`config.mk`:
```
export PLATFORM = asap7
export DESIGN_NAME = rr_port_arbiter
export DESIGN_NICKNAME = d
export VERILOG_FILES = /design/src/rtl/rr_port_arbiter.sv
export SDC_FILE = /design/constraint.sdc
export NUM_CORES = 1
export LEC_CHECK = 0
export BUFFER_PORTS_ARGS = -buffer_cell BUFx2_ASAP7_75t_R
export CAP_MARGIN = 10
export CORE_ASPECT_RATIO = 0.5
export CORE_MARGIN = 2
export CORE_UTILIZATION = 53
export CORNER = BC
export DETAILED_ROUTE_END_ITERATION = 8
export PLACE_DENSITY = 0.83
export SLEW_MARGIN = 40
export SYNTH_ARGS = -nofsm -noshare
export SYNTH_HDL_FRONTEND = slang
export SYNTH_SLANG_ARGS = --single-unit
```
`constraint.sdc`:
```
# times in ps, capacitances in fF
create_clock -name clk -period 310 [get_ports clk]
set_clock_uncertainty 15 [all_clocks]
set_input_delay 0 -clock clk [delete_from_list [all_inputs] [get_ports clk]]
set_output_delay 0 -clock clk [all_outputs]
set_load 1 [all_outputs]
```
`src/rtl/rr_port_arbiter.sv`:
```
// rr_port_arbiter: round-robin mover of words from three input RAMs to three output buffers.
// Optional saturating drop counter enabled by defining RR_DROP_COUNT_EN.
module rr_port_arbiter #(
  parameter int ADDR_W = 12,
  parameter int DATA_W = 32
) (
  input  logic              clk,
  input  logic              reset,
  input  logic              en,
  input  logic [ADDR_W-1:0] wr_add1,
  input  logic [ADDR_W-1:0] wr_add2,
  input  logic [ADDR_W-1:0] wr_add3,
  output logic [ADDR_W-1:0] rd_add1,
  output logic [ADDR_W-1:0] rd_add2,
  output logic [ADDR_W-1:0] rd_add3,
  output logic              rden1,
  output logic              rden2,
  output logic              rden3,
  input  logic [DATA_W-1:0] q1,
  input  logic [DATA_W-1:0] q2,
  input  logic [DATA_W-1:0] q3,
  output logic [DATA_W-1:0] out_data,
  output logic              out_wr1,
  output logic              out_wr2,
  output logic              out_wr3,
  input  logic              out_full1,
  input  logic              out_full2,
  input  logic              out_full3,
  output logic              busy,
  output logic [15:0]       drop_count
);
  typedef enum logic [1:0] {IDLE, ISSUE, DELIVER, HOLD} state_t;
  state_t state_q, state_d;
  logic [ADDR_W-1:0] wr [3];
  logic [ADDR_W-1:0] rd_q [3];
  logic [ADDR_W-1:0] rd_d [3];
  logic [1:0] last_q, last_d, sel_q, sel_d, pick, dest;
  logic [1:0] c [3];
  logic [2:0] ne;
  logic [DATA_W-1:0] hold_q, hold_d, out_q, out_d, qs, word;
  logic full, strobe, done, start;
  function automatic logic [1:0] inc3(input logic [1:0] p);
    return p == 2'd2 ? 2'd0 : p + 2'd1;
  endfunction
  assign wr[0] = wr_add1;
  assign wr[1] = wr_add2;
  assign wr[2] = wr_add3;
  // Ports are indexed 0..2 internally; last_q==2 means port 3 was served last.
  always_comb begin
    for (int i = 0; i < 3; i++) ne[i] = rd_q[i] != wr[i];
    c[0] = inc3(last_q);
    c[1] = inc3(c[0]);
    c[2] = inc3(c[1]);
    pick = ne[c[0]] ? c[0] : ne[c[1]] ? c[1] : c[2];
    start = state_q == IDLE && en && |ne;
    qs = sel_q == 2'd0 ? q1 : sel_q == 2'd1 ? q2 : q3;
    word = state_q == DELIVER ? qs : hold_q;
    dest = word[1:0];
    full = dest == 2'd1 ? out_full1 : dest == 2'd2 ? out_full2 : out_full3;
    strobe = (state_q == DELIVER || state_q == HOLD) && dest != 2'd0 && !full;
    done = strobe || (state_q == DELIVER && dest == 2'd0);
    state_d = start ? ISSUE : state_q == ISSUE ? DELIVER :
              (state_q == DELIVER || state_q == HOLD) ? (done ? IDLE : HOLD) : IDLE;
    sel_d = start ? pick : sel_q;
    last_d = done ? sel_q : last_q;
    hold_d = state_q == DELIVER ? qs : hold_q;
    out_d = strobe ? word : out_q;
    for (int i = 0; i < 3; i++) rd_d[i] = rd_q[i] + ADDR_W'(done && sel_q == 2'(i));
  end
  always_ff @(posedge clk or negedge reset) begin
    if (!reset) begin
      state_q <= IDLE;
      last_q  <= 2'd2;
      sel_q   <= 2'd0;
      hold_q  <= '0;
      out_q   <= '0;
      rd_q    <= '{default: '0};
    end else begin
      state_q <= state_d;
      last_q  <= last_d;
      sel_q   <= sel_d;
      hold_q  <= hold_d;
      out_q   <= out_d;
      rd_q    <= rd_d;
    end
  end
  assign rd_add1  = rd_q[0];
  assign rd_add2  = rd_q[1];
  assign rd_add3  = rd_q[2];
  assign rden1    = state_q == ISSUE && sel_q == 2'd0;
  assign rden2    = state_q == ISSUE && sel_q == 2'd1;
  assign rden3    = state_q == ISSUE && sel_q == 2'd2;
  assign out_wr1  = strobe && dest == 2'd1;
  assign out_wr2  = strobe && dest == 2'd2;
  assign out_wr3  = strobe && dest == 2'd3;
  assign out_data = out_d;
  assign busy     = state_q != IDLE;
`ifdef RR_DROP_COUNT_EN
  logic [15:0] drop_q, drop_d;
  always_comb drop_d = (state_q == DELIVER && dest == 2'd0 && drop_q != 16'hFFFF) ? drop_q + 16'd1 : drop_q;
  always_ff @(posedge clk or negedge reset) begin
    if (!reset) drop_q <= '0;
    else drop_q <= drop_d;
  end
  assign drop_count = drop_q;
`else
  assign drop_count = '0;
`endif
endmodule

```
After elaboration in Yosys (flattened, before gate mapping)
Cells that the tools add are included.
- logic and storage cells: 72
- flip-flop bits (word level): 106
- output and inout bits: 91
- input bits: 138
- $lt $le $gt $ge: 2
- mux-type cells: 19
- add/sub/neg operators: 6
- equal/unequal tests: 14
- reduce and logical (&&, ||, !) cells: 23
- operators with widths (cell ; count):
    32-bit two-way mux ; 4
    12-bit by 1-bit adder with 12-bit output ; 3
    12-bit != test ; 3
    2-bit two-way mux ; 9
    2-bit equality test, second input constant ; 8
    1-bit logical AND ; 14
    2-bit by 1-bit adder with 2-bit output, second input constant ; 3
    2-bit by 1-bit equality test with 1-bit output, second input constant ; 3
    2-bit zero test ; 3
    2-bit by 3-bit less-than comparator with 1-bit output, second input constant ; 2
    1-bit binary-select mux with 2-bit select ; 2
    1-bit two-way mux ; 4
    2-bit nonzero test ; 2
    3-bit OR reduction ; 1
    1-bit logical OR ; 2
    1-bit zero test ; 1

Longest topological paths before layout
Gate-level depths: netlist of the first run.
- depth in word-level cells: 14
- gate-level depth with buffers: 11
- gate-level depth less buffers: 8

Worst setup path after synthesis of the first run
Ideal clock, no wire load.
- kind: reg-to-reg
- start: register state_q[0]
- end: register out_q[10]
- required time: 280.1 ps
- path slack: 31.3 ps
- stages on the path, launching flop included: 10
- data arrival time: 248.8 ps
- clock period less this slack: 278.7 ps
- library setup time: 14.9 ps
- buffers on the path: 2
- cells stage by stage: DFFASRHQNx1 INVx1 OA211x2 OR3x1 OR5x1 BUFx2 AND2x2 BUFx2 NAND2x1 OA21x2
- cells in the longest elaborated chain, start to end: 8
- elaborated cells on any way between the ends: 13
- classes of those cells: 4 x eq/ne; 4 x mux; 5 x reduce/logical
- RTL lines (what ; RTL line ; RTL):
    from (decl) ; 33 ; state_t state_q, state_d;
    from (signal assigned) ; 79 ; state_q <= state_d;
    2-bit equality test ; 57, 60 ;
    32-bit two-way mux ; n/a ;
    2-bit equality test ; 59 ; full = dest == 2'd1 ? out_full1 : dest == 2'd2 ? out_full2 : out_full3;
    1-bit two-way mux (2 in series) ; 59 ;
    1-bit zero test ; 60 ; strobe = (state_q == DELIVER || state_q == HOLD) && dest != 2'd0 && !full;
    1-bit logical AND ; 60 ;
    32-bit two-way mux * ; 67 ; out_d = strobe ? word : out_q;
    named net out_data[10] ; 22 ; output logic [DATA_W-1:0] out_data,
    to (signal assigned) ; 83 ; out_q <= out_d;
    to (decl) ; 40 ; logic [DATA_W-1:0] hold_q, hold_d, out_q, out_d, qs, word;
The timed path passes the listed nets; every way through them passes the cells marked *.
A chain may end at the register's enable or synchronous reset.

Worst setup path after layout of the first run
- start: register sel_q[1]
- end: output port out_data[13]
- cells in the longest elaborated chain, start to end: 10
- elaborated cells on any way between the ends: 14
- classes of those cells: 3 x eq/ne; 6 x mux; 5 x reduce/logical
- RTL lines (what ; RTL line ; RTL):
    from (decl) ; 37 ; logic [1:0] last_q, last_d, sel_q, sel_d, pick, dest;
    from (signal assigned) ; 81 ; sel_q <= sel_d;
    2-bit by 1-bit equality test with 1-bit output ; 56 ; qs = sel_q == 2'd0 ? q1 : sel_q == 2'd1 ? q2 : q3;
    32-bit two-way mux ; 56 ;
    32-bit two-way mux * ; 56 ;
    32-bit two-way mux * ; n/a ;
    2-bit equality test ; 59 ;
    1-bit two-way mux (2 in series) ; 59 ;
    1-bit zero test ; 60 ;
    1-bit logical AND ; 60 ;
    32-bit two-way mux * ; 67 ;
    to (decl) ; 22 ;
Mark *: on every way between the ends. The rest lies on a longest branch, timed or not.

==> results.json, run 1 <==
{
  "worst_pin_slew_ps": 93.23,
  "netlist_instances": 649,
  "worst_setup_path_type": "reg2out",
  "synth_seq_area_share": 0.4336,
  "cap_violations": 0,
  "drc": 0,
  "fin_nets": 1347,
  "avgSynthCellArea_um2": 0.1428,
  "postSynth.asyncResetShare": 1.000,
  "hold_viol_final": 0,
  "clock_transition_at_path_regs_ps": 22,
  "failed_checks": "negative setup slack",
  "initial_utilization": 0.5419,
  "hpwl_um": 1849,
  "rsz0062_at_grt": "yes",
  "max_clock_freq_ghz": 3.115,
  "cts_max_level": 3,
  "placement.cell_area_um2": 112.7,
  "count_of_warnings_emitted_by_yosys": 1,
  "slew_headroom": 0.7087,
  "cell_area_synth_um2": 92.67,
  "portBuffers": 212,
  "placeableCoreArea_um2": 171.0,
  "power-per-cell-area_nw_per_um2": 31500,
  "first_pass_grt_wire_length_um": 4163,
  "critPathSlowestCell": "DFFASRHQNx1_ASAP7_75t_R",
  "setup.worst_path.start_class": "flip-flop",
  "ant_nets": 0,
  "critical_path.max_fanout": 20,
  "hold-worst-slack_ps": 0.9874,
  "worst_case_setup_slack_after_placement_ps": 5.601,
  "synth_top_area_frac": 0.4336,
  "cp-end-kind": "primary output",
  "timing.critical_path.slowest_cell_delay_ps": 48,
  "synthTopCellsByArea": "DFFASRHQNx1_ASAP7_75t_R (43%), NAND2x1_ASAP7_75t_R (7.0%), XOR2x2_ASAP7_75t_R (6.2%)",
  "series_of_cell_instances_along_the_critical_path": "BUFx3, AND3x1, AOI21x1, AO31x2, OR5x2, AND2x4, BUFx12f, NAND2x1, OA21x2, BUFx2",
  "finalInstanceArea_um2": 134.4,
  "cts.path.max_buffers": 2,
  "vias": 8485,
  "fin_crit_sh": 1.036,
  "final.setup.worst_slack_ps": -11.03,
  "clk_latency_ps": 50,
  "tritoncts_num_sinks": 106,
  "layout-area-overhead-vs-synth_pct": 45.03,
  "groute.usage.overall": 0.1062,
  "die_width_um": 22.70,
  "worst_ir_drop_vdd_uv": 13660,
  "final_cell_mix": "BUFx2_ASAP7_75t_R (448), DFFASRHQNx1_ASAP7_75t_R (106), TIEHIx1_ASAP7_75t_R (106), INVx1_ASAP7_75t_R (78), NAND2x1_ASAP7_75t_R (70)",
  "class_of_the_tightest_hold_or_removal_check": "in2reg",
  "setup_tns_ps": -80.40,
  "dominantRegCellSynth": "DFFASRHQNx1_ASAP7_75t_R",
  "die_h_um": 13.35,
  "crit_arrival_ps": 306,
  "leakagePower_nw": 73.76,
  "layout-drive-gt1-share": 0.5371,
  "whs_path_depth": 7,
  "tritoncts": "done",
  "critical_path.top_delay_family": "simple AND/OR/NAND/NOR gates",
  "setup_viol": 17,
  "run_status": "finished, violations left",
  "layout.cells.most_common": "BUFx2_ASAP7_75t_R",
  "cp.depth": 10,
  "wl_um": 2796,
  "cts_buffers": 9,
  "grt_overflow": 0,
  "grt_max_degree": 42,
  "placementRows": 34,
  "timing.critical_path.required_ps": 295,
  "post_drt_wl_per_cell_um": 2.181,
  "placedCellCount": 1012,
  "firstDrtPassIters": 4,
  "design.portCount": 229,
  "dieArea_um2": 303.0,
  "grt_pass1_vias": 8110,
  "first_iter_violations": 173,
  "min_period_ps": 321.0,
  "cts-root-buf": "BUFx4_ASAP7_75t_R",
  "synth_top_cell_by_area": "DFFASRHQNx1_ASAP7_75t_R",
  "yosys_register_bits": 106,
  "gpl.final_weighted_congestion": 0.5853,
  "reg2regPathDepth": 10,
  "final_antenna_diode_count": 0,
  "slew_violations": 0,
  "post_synth_num_cell_types": 32,
  "stdcell_count": 1282,
  "cp.buffers_inverters": 3,
  "post_drt_via_cell_ratio": 6.619
}
[report_power, final]
part / internal [W] / total (W) / switching [W]
clock network: 0.000158 / 0.000330 / 0.000173
registers: 0.000935 / 0.00115 / 0.000217
logic: 0.00148 / 0.00275 / 0.00127
[cells in the mapped netlist, types with 2 or more instances]
master / n
AND4x1_ASAP7_75t_R: 15
AOI21x1_ASAP7_75t_R: 3
NOR2x1_ASAP7_75t_R: 31
BUFx3_ASAP7_75t_R: 4
AND5x1_ASAP7_75t_R: 5
XNOR2x1_ASAP7_75t_R: 9
BUFx2_ASAP7_75t_R: 45
BUFx6f_ASAP7_75t_R: 2
OAI21x1_ASAP7_75t_R: 34
OR3x1_ASAP7_75t_R: 52
INVx3_ASAP7_75t_R: 2
AO21x1_ASAP7_75t_R: 7
OR2x2_ASAP7_75t_R: 7
XNOR2x2_ASAP7_75t_R: 24
NAND2x1_ASAP7_75t_R: 74
XOR2x2_ASAP7_75t_R: 36
OR4x1_ASAP7_75t_R: 17
OR5x1_ASAP7_75t_R: 5
DFFASRHQNx1_ASAP7_75t_R: 106
INVx1_ASAP7_75t_R: 78
AO31x2_ASAP7_75t_R: 3
AND2x2_ASAP7_75t_R: 6
AND3x1_ASAP7_75t_R: 9
OA211x2_ASAP7_75t_R: 33
OA21x2_ASAP7_75t_R: 35
[what timing repair did]
action                     CTS  global route
pin swaps                    3             5
resized for setup            9            13
gates cloned                 1             2
setup buffers                9             4
hold buffers               208            30
hold endpoints to repair   169            19
setup endpoints to repair   31            31
[path summary, 6_finish.rpt]
kind,from,slack (ps),end
hold reg to reg,out_q[1]$_DFF_PN0_,23,out_q[1]$_DFF_PN0_
max in group asynchronous,reset,225,last_q[1]$_DFFE_PN1P_
setup reg to reg,sel_q[1]$_DFFE_PN0P_,21,rd_add2[7]$_DFF_PN0_
hold / removal,q1[19],1,hold_q[19]$_DFF_PN0_
min in group asynchronous,reset,2,hold_q[21]$_DFF_PN0_
setup / recovery,sel_q[1]$_DFFE_PN0P_,-11,out_data[13]
[flip-flops by register name, summed over array words and instances, names as in the netlist]
register	count
state_q	2
hold_q	32
rd_add1	12
out_q	32
last_q	2
rd_add3	12
sel_q	2
rd_add2	12
[layer usage]
layer	track usage	wire length, um	share of wire	vias to the layer above
M1	-	-	-	3109
M2	0.1983	783	0.28	4396
M3	0.2307	1442	0.52	757
M4	0.03990	333	0.12	223
M5	0.04875	236	0.084	0
M6	0	0	0	0
M7	0.0009470	0	0	-
[worst reg2reg max path: cells and delay by family, from the launching register on]
| family | cells | stage delay, ps |
|---|---|---|
| compound gates | 2 | 34 |
| xor+xnor | 1 | 21 |
| buf+inv | 3 | 47 |
| flops | 1 | 49 |
| simple gates | 4 | 111 |
[area by class of cell]
class	instances	area, um2
flip-flops and latches	106	40.18
tie cells	122	5.336
fillers	733	36.63
multi-input cells	408	45.08
inverters	82	3.718
repair buffers	480	36.06
well taps	68	1.983
clock buffers	14	1.866
clock inverters	2	0.1750
[logic make-up after synthesis]
logic type             synth area share
other                         0.0009440
flip-flops                       0.4336
XOR/XNOR                         0.1208
AO/OA/AOI/OAI                    0.1427
buffers and inverters           0.08244
AND/OR/NAND/NOR                  0.2195
[metrics by stage]
stage,utilization,total power [W]
2_1_floorplan,-,0.002841
3_3_place_gp,0.6591,0.003309
3_5_place_dp,0.6591,0.003341
4_1_cts,0.7672,0.004069
5_1_grt,0.7858,0.004370
6_report,0.7858,0.004234
No activity file was read; power rests on OpenSTA's default activity.
==> inputs of run 2 (changes only) <==
==> constraint.sdc (replaced) <==
# times in ps, capacitances in fF
create_clock -name clk -period 310 [get_ports clk]
set_clock_uncertainty 15 [all_clocks]
set_input_delay 15.5 -clock clk [delete_from_list [all_inputs] [get_ports clk]]
set_output_delay 15.5 -clock clk [all_outputs]
set_load 1 [all_outputs]
==> run 2 against run 1 <==
Critical endpoint is now out_data[17]. Critical path type unchanged. Utilization is 3.4 points lower. Sequential power hardly changed. The flow still finishes with violations (negative setup slack). Via count is 5.5% lower. Critical path depth is 3 lower.
==> results.json, run 2 (same netlist as run 1, synthesis figures left out) <==
{
  "groute.usage.overall": 0.1011,
  "die_width_um": 22.70,
  "clock_transition_at_path_regs_ps": 23,
  "layout.cells.most_common": "BUFx2_ASAP7_75t_R",
  "power_w": 0.004036,
  "cap_violations": 0,
  "hold_viol_final": 0,
  "wl_m2_um": 765,
  "m4_wirelength_um": 280,
  "wl_m3_um": 1279,
  "grt_max_degree": 42,
  "class_of_the_tightest_hold_or_removal_check": "in2reg",
  "placeableCoreArea_um2": 171.0,
  "dieArea_um2": 303.0,
  "ant_nets": 0,
  "cp-end-kind": "primary output",
  "max_clock_freq_ghz": 3.000,
  "slew_headroom": 0.6495,
  "portBuffers": 212,
  "gpl.final_weighted_congestion": 0.5921,
  "utilization_after_layout": 0.7522,
  "final.setup.worst_slack_ps": -23.38,
  "critical_path.max_fanout": 40,
  "worst_pin_slew_ps": 112.2,
  "initial_utilization": 0.5419,
  "vias": 8020,
  "worst_setup_path_type": "reg2out",
  "final_antenna_diode_count": 0,
  "worst_ir_drop_vdd_uv": 10660,
  "layout-drive-gt1-share": 0.5053,
  "worst_case_setup_slack_after_placement_ps": 11.57,
  "reg_top3": "hold_q x32, out_q x32",
  "layout-area-overhead-vs-synth_pct": 38.81,
  "crit_arrival_ps": 303,
  "clk_latency_ps": 51,
  "finalInstanceArea_um2": 128.6,
  "power-per-cell-area_nw_per_um2": 31380,
  "slew_violations": 0,
  "wl_um": 2566,
  "leakagePower_nw": 70.47,
  "tritoncts_num_sinks": 106,
  "final_cell_mix": "BUFx2_ASAP7_75t_R (363), DFFASRHQNx1_ASAP7_75t_R (106), TIEHIx1_ASAP7_75t_R (106), INVx1_ASAP7_75t_R (78), NAND2x1_ASAP7_75t_R (69)",
  "first_iter_violations": 171,
  "run_status": "finished, violations left",
  "cp.buffers_inverters": 3,
  "timing.critical_path.slowest_cell_delay_ps": 55,
  "cts_buffers": 9,
  "die_h_um": 13.35,
  "grt_pass1_vias": 7909,
  "setup.worst_path.start_class": "flip-flop",
  "post_drt_wl_per_cell_um": 2.128,
  "fin_nets": 1271,
  "rsz0062_at_grt": "yes",
  "design.portCount": 229,
  "placement.cell_area_um2": 113.3,
  "hpwl_um": 1867,
  "timing.critical_path.required_ps": 280,
  "critPathSlowestCell": "DFFASRHQNx1_ASAP7_75t_R",
  "failed_checks": "negative setup slack",
  "firstDrtPassIters": 4,
  "setup_viol": 31,
  "min_period_ps": 333.4,
  "series_of_cell_instances_along_the_critical_path": "BUFx3, BUFx4, OA211x2, OR3x1, OAI21x1, OA21x2, BUFx2",
  "first_pass_grt_wire_length_um": 3989,
  "tritoncts": "done",
  "cts-root-buf": "BUFx4_ASAP7_75t_R",
  "cts.path.max_buffers": 2,
  "drc": 0,
  "critical_path.top_delay_family": "compound AO/OA/AOI/OAI gates",
  "post_drt_via_cell_ratio": 6.650,
  "placementRows": 34,
  "cts_max_level": 3,
  "grt_overflow": 0,
  "fin_crit_sh": 1.075
}
run 2: what timing repair did:
action                                  CTS  global route
pin swaps                                 6             1
endpoints found under the setup margin   31            35
gates cloned                              2             1
hold buffers                            157             1
setup buffers                            12             0
gates resized for setup                  22             4
hold endpoints to repair                 88             1
run 2: worst paths after layout:
check / from / to / slack [ps] / cells past startpoint
worst max-delay path: sel_q[1]$_DFFE_PN0P_ / out_data[17] / -23 / 7
worst max register to register: state_q[1]$_DFF_PN0_ / rd_add2[7]$_DFF_PN0_ / 7 / 10
worst min-delay path: q2[31] / hold_q[31]$_DFF_PN0_ / 1 / 6
worst min register to register: out_q[1]$_DFF_PN0_ / out_q[1]$_DFF_PN0_ / 23 / 1
max in group asynchronous: reset / last_q[1]$_DFFE_PN1P_ / 219 / 5
min in group asynchronous: reset / out_q[24]$_DFF_PN0_ / 10 / 5
run 2: power breakdown:
group / internal (W) / switching (W) / total, W
Sequential: 0.000935 / 0.000221 / 0.00116
Clock: 0.000100 / 0.000173 / 0.000273
Combinational: 0.00140 / 0.00121 / 0.00261
run 2: layout make-up:
cell class | instances | area [um2]
sequential | 106 | 40.18
multi-input combinational | 408 | 45.14
inverter | 82 | 3.718
fill | 802 | 42.38
clock buffer | 12 | 1.239
timing repair buffer | 404 | 30.72
tie | 122 | 5.336
clock inverter | 4 | 0.3208
tap | 68 | 1.983
run 2: layer usage:
| metal | share of wire | track usage | up-vias |
|---|---|---|---|
| M5 | 0.094 | 0.05384 | 2 |
| M7 | 0 | 0 | - |
| M2 | 0.30 | 0.1881 | 4202 |
| M6 | 0 | 0 | 2 |
| M4 | 0.11 | 0.03591 | 213 |
| M1 | - | - | 2955 |
| M3 | 0.50 | 0.2164 | 646 |
run 2: worst min-delay path: stages:
cell	delay, ps
BUFx2_ASAP7_75t_R	11
INVx1_ASAP7_75t_R	4
OA211x2_ASAP7_75t_R	18
OR3x1_ASAP7_75t_R	13
OAI21x1_ASAP7_75t_R	6
BUFx2_ASAP7_75t_R	13
run 2: stage by stage:
step	setup TNS (ps)	cells	hold slack, ps
5_1_grt	-728.3	1206	0.1041
3_5_place_dp	0	1018	19.41
3_3_place_gp	0	1018	18.70
6_report	-526.2	1206	1.277
4_1_cts	-268.7	1205	0.08952
2_1_floorplan	0	769	-25.29
==> inputs of run 3 (changes only) <==
--- a/config.mk
+++ b/config.mk
@@ -8,9 +8,10 @@
 export BUFFER_PORTS_ARGS = -buffer_cell BUFx2_ASAP7_75t_R
 export CAP_MARGIN = 10
 export CORE_ASPECT_RATIO = 0.5
-export CORE_MARGIN = 2
+export CORE_MARGIN = 1.2
 export CORE_UTILIZATION = 53
 export CORNER = BC
+export CTS_BUF_LIST = BUFx8_ASAP7_75t_R BUFx16f_ASAP7_75t_R
 export DETAILED_ROUTE_END_ITERATION = 8
 export PLACE_DENSITY = 0.83
 export SLEW_MARGIN = 40
==> run 3 against run 2 <==
The flow still finishes with violations (negative setup slack). Global-route usage grew 0.59 points. Combinational power shrank 7%. Total power shrank 2.7%. Die area shrank 18%. Worst setup slack gained 18 ps. Via count shrank 5.7%. Non-clock buffer count shrank 64. Final area shrank 3.3%.
==> results.json, run 3 (same netlist as run 1, synthesis figures left out) <==
{
  "first_iter_violations": 170,
  "regToRegStartpoint": "sel_q[1]$_DFFE_PN0P_",
  "grt_max_degree": 34,
  "vias": 7559,
  "cp-end-kind": "primary output",
  "cts_max_level": 3,
  "clock_transition_at_path_regs_ps": 16,
  "die_width_um": 21.10,
  "initial_utilization": 0.5419,
  "placementRows": 34,
  "utilization_after_layout": 0.7275,
  "rsz0062_at_grt": "yes",
  "series_of_cell_instances_along_the_critical_path": "BUFx6f, BUFx3, OA211x2, OR3x1, BUFx2, OAI21x1, OA21x2, BUFx2",
  "critical_path.most_common_cell": "BUFx2_ASAP7_75t_R",
  "worst_ir_drop_vdd_uv": 11580,
  "cts.path.max_buffers": 2,
  "gpl.final_weighted_congestion": 0.5809,
  "reg2regPathDepth": 9,
  "ant_nets": 0,
  "dieArea_um2": 247.9,
  "setup.reg_to_reg.worst_slack_ps": 18,
  "grt_pass1_vias": 7566,
  "reg_top3": "hold_q x32, out_q x32",
  "hold_viol_final": 0,
  "min_period_ps": 315.7,
  "m3_usage": 0.2373,
  "fin_nets": 1207,
  "whs_path_depth": 6,
  "power-per-cell-area_nw_per_um2": 31580,
  "tritoncts_num_sinks": 106,
  "layout.cells.most_common": "BUFx2_ASAP7_75t_R",
  "layout-area-overhead-vs-synth_pct": 34.27,
  "failed_checks": "negative setup slack",
  "timing.critical_path.required_ps": 280,
  "hpwl_um": 1621,
  "min_from": "q2[3]",
  "run_status": "finished, violations left",
  "timing.rr.end": "rd_add2[3]$_DFF_PN0_",
  "portBuffers": 212,
  "critical_path.top_delay_family": "compound AO/OA/AOI/OAI gates",
  "post_drt_wl_per_cell_um": 1.929,
  "worst_pin_slew_ps": 98.22,
  "worst_setup_path_type": "reg2out",
  "final.setup.worst_slack_ps": -5.681,
  "tritoncts": "done",
  "class_of_the_tightest_hold_or_removal_check": "in2reg",
  "grt_overflow": 0,
  "firstDrtPassIters": 4,
  "cts-root-buf": "BUFx8_ASAP7_75t_R",
  "cap_violations": 0,
  "crit_arrival_ps": 285,
  "leakagePower_nw": 67.94,
  "post_drt_via_cell_ratio": 6.619,
  "max_clock_freq_ghz": 3.168,
  "drc": 0,
  "cts_buffers": 9,
  "setup.worst_path.start_class": "flip-flop",
  "first_pass_grt_wire_length_um": 3498,
  "timing.critical_path.slowest_cell_delay_ps": 50,
  "design.portCount": 229,
  "setup_viol": 24,
  "critical_path.max_fanout": 32,
  "slew_headroom": 0.6931,
  "die_h_um": 11.75,
  "whs_endpoint": "hold_q[3]$_DFF_PN0_",
  "fillCellCount": 834,
  "cp.buffers_inverters": 4,
  "gr_util_m4": 0.03427,
  "final_cell_mix": "BUFx2_ASAP7_75t_R (307), DFFASRHQNx1_ASAP7_75t_R (106), TIEHIx1_ASAP7_75t_R (106), INVx1_ASAP7_75t_R (78), NAND2x1_ASAP7_75t_R (69)",
  "m2_usage": 0.2094,
  "groute.usage.overall": 0.1070,
  "slew_violations": 0,
  "clk_latency_ps": 43,
  "layout-drive-gt1-share": 0.4758,
  "placeableCoreArea_um2": 171.0,
  "hold-worst-slack_ps": 6.637,
  "final_antenna_diode_count": 0,
  "globalRoute.busiestLayer": "M3",
  "wl_um": 2203,
  "critPathSlowestCell": "OA211x2_ASAP7_75t_R",
  "fin_crit_sh": 1.018
}
run 3: cell types whose count changed in the layout (fill, tap and decap cells not counted), sizes merged:
cell	previous run	this run
BUF	416	350
INV	86	88
run 3: worst max-delay path by stage:
stage / cells past startpoint / end / from / slack (ps)
2_1_floorplan: 9 / out_data[10] / state_q[0]$_DFF_PN0_ / 31
3_3_place_gp: 8 / rd_add2[7]$_DFF_PN0_ / sel_q[1]$_DFFE_PN0P_ / 20
3_5_place_dp: 8 / rd_add2[7]$_DFF_PN0_ / sel_q[1]$_DFFE_PN0P_ / 16
4_1_cts: 11 / out_data[31] / sel_q[1]$_DFFE_PN0P_ / 0.8
5_1_grt: 10 / out_data[26] / sel_q[1]$_DFFE_PN0P_ / -9
6_report: 8 / out_data[15] / sel_q[1]$_DFFE_PN0P_ / -6
run 3: where the power goes:
| group | switching, W | internal [W] | leakage (nW) |
|---|---|---|---|
| Combinational | 0.00115 | 0.00128 | 53.3 |
| Sequential | 0.000220 | 0.000938 | 12.8 |
| Clock | 0.000181 | 0.000157 | 1.85 |
run 3: layer usage:
metal / routed length (um) / share of wire
M2: 693 / 0.31
M3: 1110 / 0.50
M4: 230 / 0.10
M5: 168 / 0.076
M6: 0 / 0
M7: 0 / 0
run 3: area by class of cell:
cell class	count	area (um2)	area share
Tie cell	122	5.336	0.04289
Clock buffer	10	1.750	0.01406
Tap cell	68	1.983	0.01594
Clock inverter	6	0.4666	0.003750
Multi-Input combinational cell	408	45.11	0.3625
Inverter	82	3.718	0.02988
Timing Repair Buffer	340	25.88	0.2080
Sequential cell	106	40.18	0.3229
run 3: per-stage QoR:
stage	instances	power (W)	setup slack (ps)	TNS [ps]	area, um2
floorplan	769	0.002841	30.73	0	97.92
global placement	1015	0.003302	19.88	0	113.0
detailed placement	1015	0.003331	16.43	0	113.0
CTS	1140	0.003885	0.8109	0	123.9
global route	1142	0.004063	-9.390	-247.0	124.4
finish	1142	0.003929	-5.681	-42.18	124.4
run 3: tightest hold or removal path: stages:
cell	delay (ps)
BUFx2_ASAP7_75t_R	10
INVx1_ASAP7_75t_R	4
OA211x2_ASAP7_75t_R	18
OR3x1_ASAP7_75t_R	11
BUFx2_ASAP7_75t_R	12
OAI21x1_ASAP7_75t_R	6
run 3: timing repair:
item	CTS	global route
setup buffers	7	1
hold endpoints to repair	88	0
hold buffers	99	0
gates cloned	3	1
pin swaps	4	5
resized for setup	8	10
endpoints found under the setup margin	28	30
